File: config.mk
export PLATFORM = asap7
export DESIGN_NAME = auto_nav_controller
export DESIGN_NICKNAME = d
export VERILOG_FILES = /design/src/rtl/auto_nav_controller.sv
export SDC_FILE = /design/constraint.sdc
export NUM_CORES = 1
export LEC_CHECK = 0
export BUFFER_PORTS_ARGS = -buffer_cell BUFx3_ASAP7_75t_R
export CORE_UTILIZATION = 60
export CORNER = TC
export DETAILED_ROUTE_END_ITERATION = 8
export PLACE_DENSITY = 0.81
export REMOVE_ABC_BUFFERS = 1
export SLEW_MARGIN = 20
export SYNTH_ARGS = -nofsm -noshare
export SYNTH_HDL_FRONTEND = slang
export SYNTH_SLANG_ARGS = --single-unit
File: constraint.sdc
# times in ps, capacitances in fF
create_clock -name clk_ms -period 440 [get_ports clk_ms]
set_input_delay 44 -clock clk_ms [delete_from_list [all_inputs] [get_ports clk_ms]]
set_output_delay 44 -clock clk_ms [all_outputs]
set_load 2 [all_outputs]
File: src/rtl/auto_nav_controller.sv
// Autonomous navigation FSM: drives forward, debounces the front detector and
// requests left/right turns (or a two-turn U-turn) from the turn executor.
module auto_nav_controller #(
  parameter int CNT_W           = 12,
  parameter int DEBOUNCE_MS     = 20,
  parameter int SETTLE_MS       = 200,
  parameter int TURN_TIMEOUT_MS = 1500,
  parameter int PREFER_RIGHT    = 0
) (
  input  logic       clk_ms,
  input  logic       rst,
  input  logic       auto_enable,
  input  logic       det_front,
  input  logic       det_left,
  input  logic       det_right,
  input  logic       finish_turning,
  output logic [3:0] state,
  output logic       left_right,
  output logic       move_forward,
  output logic       fault
);

  typedef enum logic [3:0] {
    IDLE    = 4'b0000,
    FORWARD = 4'b0100,
    DECIDE  = 4'b0101,
    SETTLE  = 4'b0110,
    TURN    = 4'b0111,
    STOP    = 4'b1001
  } nav_state_t;

  localparam logic [CNT_W-1:0] CNT_ONE     = CNT_W'(1);
  localparam logic [CNT_W-1:0] DEB_LAST    = CNT_W'(DEBOUNCE_MS - 1);
  localparam logic [CNT_W-1:0] SETTLE_LAST = CNT_W'(SETTLE_MS - 1);
  localparam logic [CNT_W-1:0] TURN_LAST   = CNT_W'(TURN_TIMEOUT_MS - 1);
  localparam logic             PREF_DIR    = (PREFER_RIGHT != 0);

  nav_state_t       cur_state;
  logic [CNT_W-1:0] cnt;
  logic [1:0]       turns_rem;
  logic             pref_blocked;
  logic             other_blocked;

  assign state         = cur_state;
  assign pref_blocked  = PREF_DIR ? det_right : det_left;
  assign other_blocked = PREF_DIR ? det_left  : det_right;

  // Every output is updated together with the state it belongs to, so the
  // executor never sees a state/direction pair from two different cycles.
  always_ff @(posedge clk_ms) begin
    if (rst || !auto_enable) begin
      cur_state    <= IDLE;
      cnt          <= '0;
      turns_rem    <= 2'd0;
      left_right   <= 1'b0;
      move_forward <= 1'b0;
      fault        <= 1'b0;
    end else begin
      case (cur_state)
        IDLE: begin
          cur_state    <= FORWARD;
          cnt          <= '0;
          left_right   <= 1'b0;
          move_forward <= 1'b1;
          fault        <= 1'b0;
        end

        FORWARD: begin
          if (!det_front) begin
            cnt <= '0;
          end else if (cnt == DEB_LAST) begin
            cnt          <= '0;
            cur_state    <= DECIDE;
            move_forward <= 1'b0;
          end else begin
            cnt <= cnt + CNT_ONE;
          end
        end

        // Both sides blocked means a dead end: two turns the same way.
        DECIDE: begin
          cnt       <= '0;
          cur_state <= TURN;
          if (!pref_blocked) begin
            left_right <= PREF_DIR;
            turns_rem  <= 2'd1;
          end else if (!other_blocked) begin
            left_right <= ~PREF_DIR;
            turns_rem  <= 2'd1;
          end else begin
            left_right <= PREF_DIR;
            turns_rem  <= 2'd2;
          end
        end

        TURN: begin
          if (finish_turning) begin
            turns_rem <= turns_rem - 2'd1;
            cnt       <= '0;
            cur_state <= SETTLE;
          end else if (cnt == TURN_LAST) begin
            cnt       <= '0;
            cur_state <= STOP;
            fault     <= 1'b1;
          end else begin
            cnt <= cnt + CNT_ONE;
          end
        end

        SETTLE: begin
          if (cnt == SETTLE_LAST) begin
            cnt <= '0;
            if (turns_rem != 2'd0) begin
              cur_state <= TURN;
            end else begin
              cur_state    <= FORWARD;
              move_forward <= 1'b1;
            end
          end else begin
            cnt <= cnt + CNT_ONE;
          end
        end

        STOP: begin
          move_forward <= 1'b0;
          fault        <= 1'b1;
        end

        default: begin
          cur_state    <= IDLE;
          cnt          <= '0;
          turns_rem    <= 2'd0;
          left_right   <= 1'b0;
          move_forward <= 1'b0;
          fault        <= 1'b0;
        end
      endcase
    end
  end

endmodule
==> results of run 1 <==
critical path, stage by stage (launching register included):
cell      delay [ps]
DFFHQNx1          93
INVx1             29
AND4x1            25
OR4x1             50
OR4x2             55
XOR2x2            36
AND2x2            19
cell families (layout without fill, tap and decap cells):
kind of cell              count (synthesis)  count (layout)  synth area share
AOI/OAI and AO/OA                        30              30            0.1852
xor gates and xnor gates                  6               6           0.05410
buffers and inverters                    20              31           0.06967
DFF                                      21              21            0.3443
and+or+nand+nor                          65              65            0.3467
through the flow:
step / hold WS [ps] / instance area, um2 / total power (uW) / instances / utilization
2_1_floorplan: 63.27 / 17.16 / 67.09 / 135 / -
3_3_place_gp: 64.43 / 19.49 / 70.04 / 187 / 0.7037
3_5_place_dp: 66.64 / 19.49 / 70.16 / 187 / 0.7037
4_1_cts: 29.78 / 19.92 / 102.2 / 191 / 0.7189
5_1_grt: 28.15 / 19.92 / 104.3 / 191 / 0.7189
6_report: 29.56 / 19.92 / 102.2 / 191 / 0.7189
worst max path at each step:
stage,from,end,slack (ps)
floorplan,state[3],cnt[9],95
global placement,state[1],cnt[5],131
detailed placement,state[3],cnt[9],126
CTS,state[3],cnt[9],124
global route,state[3],cnt[9],114
finish,state[3],cnt[9],122
area by class of cell:
class | count | area (um2) | area share
clock buffers | 4 | 0.4228 | 0.02123
repair buffers | 14 | 1.225 | 0.06149
well taps | 38 | 1.108 | 0.05564
multi-input cells | 101 | 10.42 | 0.5234
flip-flops and latches | 21 | 6.124 | 0.3075
inverters | 13 | 0.6124 | 0.03075
flip-flops by register name (all words and copies together) (netlist names):
| register | flops |
|---|---|
| left_right | 1 |
| state | 4 |
| fault | 1 |
| cnt | 12 |
| turns_rem | 2 |
| move_forward | 1 |
power by group:
part | internal (uW) | switching [uW]
Combinational | 5.29 | 4.73
Sequential | 56.6 | 1.03
Clock | 16.6 | 18.0
Total | 78.5 | 23.7
cell usage in the layout (no fill, tap or decap), types with 2 or more instances in the layout:
cell type	instances
AND3x1	12
OR5x1	2
AND5x1	2
AND4x1	7
OR4x1	7
OA21x2	13
NOR2x1	4
OAI21x1	4
OA211x2	2
AND2x2	7
INVx2	3
BUFx2	3
DFFHQNx1	21
BUFx3	14
OR3x1	7
XOR2x2	5
OR2x2	4
AOI21x1	6
INVx1	10
NAND2x1	9
AO21x1	4
layer usage:
layer	part of all wire	vias to the layer above	routed length, um	global-route usage
M4	0.078	12	24	0.01812
M6	0	0	0	0
M7	0	-	0	0
M2	0.42	733	128	0.1654
M3	0.47	67	143	0.1255
M5	0.029	0	9	0.01922
M1	-	526	-	-
==> flow_metrics.tcl, run 1 <==
set metrics [dict create \
    netlist.top_cell.by_area "DFFHQNx1" \
    setup_ws_ps 122.4 \
    place_ws_ps 126.1 \
    grt_use_total 0.06728 \
    overflow 0 \
    timing.fmax_ghz 3.149 \
    dr.pass1.iters 2 \
    syn_area_um2 17.79 \
    fillers 152 \
    crit_arrival_ps 355 \
    reg2regPathDepth 6 \
    cts_root_buf "BUFx2" \
    drive_above_1_share 0.3725 \
    wl_um 306 \
    r2r_start "state[3]" \
    dr.first_iter.drc_count 61 \
    chipWidth_um 7.444 \
    gp_congestion 0.5017 \
    tightestPinTransition_ps 118.6 \
    htree_levels 1 \
    yosys.cell_types.count 28 \
    grt_max_degree 16 \
    drv_cap 0 \
    synthTopCellsByArea "DFFHQNx1 (34%), OA21x2 (7.5%), AND3x1 (5.9%)" \
    cts_tree "built" \
    routedWlPerCell_um 1.602 \
    cts_inserted_buffers 3 \
    drv_slew 0 \
    dr_total_vias 1338 \
    r2r-end "cnt[9]" \
    tns_ps 0 \
    hold_end "left_right" \
    yosysWarnings 1 \
    critPathLaunchType "flip-flop" \
    reg2reg_setup_slack_ps 122 \
    path_class "flip-flop to flip-flop" \
    final.period_utilization 0.7218 \
    numClockSinks 21 \
    ys_top_cells_by_count "DFFHQNx1 (21), OA21x2 (13), AND3x1 (12)" \
    cts_resized 0 \
    ir_drop_v 0.002319 \
    cts_hold_buf 0 \
    rsz0062_at_grt "no" \
    start_util 0.6421 \
    ys.flop_type "DFFHQNx1" \
    path_max_fanout 11 \
    io_buffer_count 13 \
    grt_pass1_vias 1196 \
    via_per_inst 7.005 \
    die_h_um 7.444 \
    hold_viol_final 0 \
    syn2layout_area_growth_pct 11.96 \
    drtAntennaViolNets 0 \
    powerDensity_mw_per_mm2 5131 \
    postSynthCellCount 142 \
    hold-path-cell-count 3 \
    fin_skew_ps 4.000 \
    crit_path_end_kind "flip-flop" \
    yosysMostFrequentCell "DFFHQNx1" \
    num_antenna_cells 0 \
    rows 19 \
    grt_first_pass_wirelength_um 510 \
    core-area_um2 27.70 \
    design.die.area_um2 55.41 \
    ctsLongestPathBuffers 2 \
    max_slew_margin 0.6295 \
    nNetsFinal 161 \
    hold_start "det_left" \
    clk_pin_slew_ps 38 \
    synth_top_area_frac 0.3443 \
    power.leakage_uw 0.01914 \
    drcViolationCount 0 \
    synth_seq_cells 21 \
    timing.final.crit_period_ps 317.6 \
    clock_latency_ps 48 \
    hold_path_class "input port to flip-flop" \
    dp_hpwl_um 225.7 \
    status "finished, final reports clean" \
    synth-async-reset-ratio 0 \
    cts_setup_buffers 0 \
    floorplan.io_pins 14 \
    required_ps 478 \
    syn_avg_cell_area_um2 0.1253 \
    setup_violations 0 \
    yosysSeqAreaShare 0.3443 \
]
No activity file was read; power rests on OpenSTA's default activity.
==> inputs of run 2 (changes only) <==
- CORE_UTILIZATION: 60 -> 58
- PLACE_DENSITY: 0.81 -> 0.79
- clock period: 440 -> 330 ps (I/O delays scaled with it)
==> run 2 against run 1 <==
Net effect: via count is 1.9% lower; die area increased by 2.5%; combinational power grew 45%; clock power is 33% higher; total power is 34% higher; largest cell class unchanged; largest power group unchanged; highest routed layer unchanged.
==> flow_metrics.tcl, run 2 (synthesis results as in run 1) <==
set metrics [dict create \
    drv_slew 0 \
    timing.fmax_ghz 3.379 \
    critPathLaunchType "flip-flop" \
    swShare 0.2313 \
    power.leakage_uw 0.02034 \
    place_ws_ps 36.97 \
    hold_path_class "input port to flip-flop" \
    core-area_um2 29.74 \
    fin_skew_ps 4.392 \
    power_uw 136.6 \
    final_cell_mix "DFFHQNx1 (21), BUFx3 (20), OA21x2 (13)" \
    reg2reg_setup_slack_ps 34 \
    p_int_uw 105.0 \
    rows 20 \
    chipWidth_um 7.537 \
    clkPwrFrac 0.336 \
    floorplan.io_pins 14 \
    overflow 0 \
    dr_total_vias 1313 \
    numClockSinks 21 \
    via_per_inst 6.598 \
    syn2layout_area_growth_pct 15.24 \
    grt_use_total 0.07104 \
    required_ps 367 \
    wl_um 320 \
    grt_first_pass_wirelength_um 532 \
    nNetsFinal 167 \
    top_register "cnt" \
    num_antenna_cells 0 \
    fin_cells 199 \
    path_max_fanout 4 \
    setup_violations 0 \
    design.die.area_um2 56.81 \
    ctsLongestPathBuffers 2 \
    setup_ws_ps 34.02 \
    crit_path_end_kind "flip-flop" \
    cts_resized 0 \
    rsz0062_at_grt "no" \
    dp_hpwl_um 248.6 \
    grt_pass1_vias 1260 \
    tns_ps 0 \
    hold_end "left_right" \
    seq_power_share 0.558 \
    routedWlPerCell_um 1.608 \
    start_util 0.5981 \
    hold_start "det_left" \
    reg2regPathDepth 6 \
    combPwrFrac 0.106 \
    dp_cells 195 \
    grt_max_degree 13 \
    cts_hold_buf 0 \
    slowest_delay_ps 70 \
    crit_chain "OR4x1 > OR4x1 > OA21x2 > OR4x1 > NAND2x1 > AND3x2" \
    drcViolationCount 0 \
    cp_top_family "simple AND/OR/NAND/NOR gates" \
    max_slew_margin 0.8087 \
    r2r-end "state[1]" \
    cts_setup_buffers 0 \
    drv_cap 0 \
    htree_levels 1 \
    tightestPinTransition_ps 61.21 \
    dr.first_iter.drc_count 16 \
    clock_latency_ps 48 \
    path_class "flip-flop to flip-flop" \
    largest_register_ffs 12 \
    ir_drop_v 0.004203 \
    crit_top_cell "OR4x1" \
    gp_congestion 0.4604 \
    drive_above_1_share 0.3962 \
    cp_num_buf_inv 0 \
    dr.pass1.iters 3 \
    cts_root_buf "BUFx2" \
    status "finished, final reports clean" \
    io_buffer_count 13 \
    r2r_start "cnt[8]" \
    crit_arrival_ps 333 \
    final.period_utilization 0.8969 \
    cts_tree "built" \
    powerDensity_mw_per_mm2 6662 \
    switching_power_uw 31.59 \
    hold_viol_final 0 \
    crit_slowest_cell "DFFHQNx1" \
    cts_inserted_buffers 3 \
    mostFrequentLayoutCell "DFFHQNx1" \
    clk_pin_slew_ps 38 \
    die_h_um 7.537 \
    timing.final.crit_period_ps 296.0 \
    hold-path-cell-count 3 \
    drtAntennaViolNets 0 \
]
-- run 2: changes by cell type in the layout (fill, tap and decap cells not counted), sizes merged --
cell  before  now
BUF       18   24
-- run 2: worst max-delay path by stage --
stage,cells past startpoint,to,slack (ps),from
after global placement,6,state[1],40,cnt[8]
after detailed placement,6,state[1],37,cnt[0]
final,6,state[1],34,cnt[8]
after CTS,6,state[1],33,cnt[8]
after floorplan,6,cnt[9],-15,state[3]
after global routing,6,state[1],24,cnt[8]
-- run 2: power groups by stage --
stage / Sequential, uW / Combinational, uW / Clock [uW]
detailed placement: 79.7 / 14.4 / 0
CTS: 76.2 / 14.5 / 46.3
global route: 76.2 / 15.0 / 48.5
finish: 76.2 / 14.5 / 45.9
floorplan: 80.1 / 9.36 / 0
global placement: 79.6 / 14.2 / 0
-- run 2: tightest hold or removal path: cells and delay by family --
family / cells / cell delay, ps
AND/OR/NAND/NOR: 1 / 16
AO/OA/AOI/OAI: 1 / 22
buffers and inverters: 1 / 16
-- run 2: cell type report --
class,instances,area [um2]
repair buffers,20,1.750
fillers,162,9.244
well taps,40,1.166
flip-flops and latches,21,6.124
clock buffers,4,0.4228
inverters,13,0.6124
multi-input cells,101,10.42
-- run 2: metrics by stage --
stage	cell area, um2	hold slack [ps]	util
floorplan	17.16	58.14	-
global placement	20.08	65.04	0.6750
detailed placement	20.08	65.14	0.6750
CTS	20.50	17.26	0.6892
global route	20.50	14.99	0.6892
finish	20.50	18.36	0.6892
-- run 2: metal layers --
layer / GRT usage / up-vias / share of wire / wire length (um)
M2: 0.1359 / 702 / 0.33 / 105
M7: 0 / - / 0 / 0
M6: 0 / 0 / 0 / 0
M3: 0.1607 / 62 / 0.57 / 181
M5: 0.02937 / 0 / 0.031 / 10
M4: 0.01725 / 11 / 0.069 / 22
M1: - / 538 / - / -
==> inputs of run 3 (changes only) <==
- REMOVE_ABC_BUFFERS: 1 -> not set
==> run 3 against run 2 <==
Net effect: via count rose by 3.4%; hold slack improved by 0.99 ps; count of clock-buffer cells in the layout did not move; global-route usage fell by 0.30 points; critical path type unchanged; largest power group unchanged.
==> flow_metrics.tcl, run 3 (synthesis results as in run 1) <==
set metrics [dict create \
    clock_latency_ps 49 \
    path_max_fanout 6 \
    chipWidth_um 7.537 \
    cts_tree "built" \
    drive_above_1_share 0.3924 \
    dp_hpwl_um 224.6 \
    final_cell_mix "DFFHQNx1 (21), BUFx3 (19), OA21x2 (13)" \
    final.period_utilization 0.9109 \
    crit_arrival_ps 337 \
    fin_skew_ps 5.351 \
    path_class "flip-flop to flip-flop" \
    design.die.area_um2 56.81 \
    htree_levels 1 \
    gp_congestion 0.4817 \
    status "finished, final reports clean" \
    combPwrFrac 0.103 \
    reg2regPathDepth 6 \
    max_slew_margin 0.7475 \
    core-area_um2 29.74 \
    cts_root_buf "BUFx2" \
    start_util 0.5981 \
    clk_pin_slew_ps 40 \
    hold_path_class "input port to flip-flop" \
    cts_inserted_buffers 3 \
    mostFrequentLayoutCell "DFFHQNx1" \
    grt_use_total 0.06805 \
    largest_register_ffs 12 \
    timing.final.crit_period_ps 300.6 \
    critPathLaunchType "flip-flop" \
    grt_max_degree 13 \
    seq_power_share 0.558 \
    tns_ps 0 \
    grt_pass1_vias 1284 \
    wl_um 313 \
    rows 20 \
    clkPwrFrac 0.339 \
    r2r_start "cnt[0]" \
    routedWlPerCell_um 1.581 \
    rsz0062_at_grt "no" \
    drv_cap 0 \
    overflow 0 \
    setup_ws_ps 29.39 \
    setup_violations 0 \
    drtAntennaViolNets 0 \
    top_register "cnt" \
    syn2layout_area_growth_pct 14.75 \
    ir_drop_v 0.004228 \
    die_h_um 7.537 \
    nNetsFinal 166 \
    swShare 0.2342 \
    cts_hold_buf 0 \
    tightestPinTransition_ps 80.79 \
    p_int_uw 104.8 \
    drcViolationCount 0 \
    ctsLongestPathBuffers 2 \
    power.leakage_uw 0.02014 \
    io_buffer_count 13 \
    syn_nets 149 \
    dr_total_vias 1358 \
    floorplan.io_pins 14 \
    fin_cells 198 \
    dr.first_iter.drc_count 0 \
    wl_m3_um 169 \
    hold_viol_final 0 \
    switching_power_uw 32.07 \
    crit_path_end_kind "flip-flop" \
    r2r-end "state[1]" \
    drv_slew 0 \
    dr.pass1.iters 1 \
    cts_setup_buffers 0 \
    wl_m2_um 109 \
    hold-path-cell-count 3 \
    num_antenna_cells 0 \
    required_ps 367 \
    routed-wl-m4_um 25 \
    dp_cells 194 \
    numClockSinks 21 \
    grt_first_pass_wirelength_um 526 \
    place_ws_ps 37.05 \
    cts_resized 0 \
    timing.fmax_ghz 3.327 \
    powerDensity_mw_per_mm2 6707 \
    hold_end "left_right" \
    via_per_inst 6.859 \
    reg2reg_setup_slack_ps 29 \
    hold_start "det_left" \
]
-- run 3: changes by cell type in the layout (fill, tap and decap cells not counted), sizes merged --
cell  delta
BUF      -1
-- run 3: power groups by stage --
| stage | clock network (uW) | logic [uW] | registers (uW) |
|---|---|---|---|
| finish | 46.4 | 14.1 | 76.4 |
| CTS | 46.2 | 14.0 | 76.4 |
| global placement | 0 | 13.8 | 79.9 |
| detailed placement | 0 | 13.9 | 79.9 |
| global route | 48.2 | 14.5 | 76.5 |
| floorplan | 0 | 10.1 | 79.6 |
-- run 3: layout make-up --
type,count,area [um2]
sequential,21,6.124
clock buffer,4,0.4228
multi-input combinational,101,10.42
timing repair buffer,19,1.662
inverter,13,0.6124
fill,163,9.331
tap,40,1.166
-- run 3: stage by stage --
stage	utilization	total power [uW]	area [um2]	hold slack [ps]
after floorplan	-	89.79	17.79	58.14
after global placement	0.6721	93.69	19.99	65.19
after detailed placement	0.6721	93.81	19.99	65.34
after CTS	0.6863	136.6	20.41	19.89
after global routing	0.6863	139.2	20.41	18.47
final	0.6863	136.9	20.41	19.36
-- run 3: critical path, cell delays in order, from the launching register on --
cell	delay [ps]
DFFHQNx1	69
OR2x2	36
OR5x2	56
OA21x2	30
OR4x1	52
NAND2x1	16
AND3x2	29
-- run 3: how the worst max path moves through the flow --
stage / from / end / slack, ps / depth (start not counted)
after floorplan: cnt[7] / state[1] / 42 / 7
after global placement: cnt[0] / state[1] / 39 / 6
after detailed placement: cnt[0] / state[1] / 37 / 6
after CTS: cnt[0] / state[1] / 32 / 6
after global routing: cnt[0] / state[1] / 26 / 6
final: cnt[0] / state[1] / 29 / 6
-- run 3: per-layer routing --
metal / track usage / share of wire
M2: 0.1386 / 0.35
M6: 0 / 0
M7: 0 / 0
M5: 0.01762 / 0.026
M4: 0.01941 / 0.080
M3: 0.1525 / 0.54
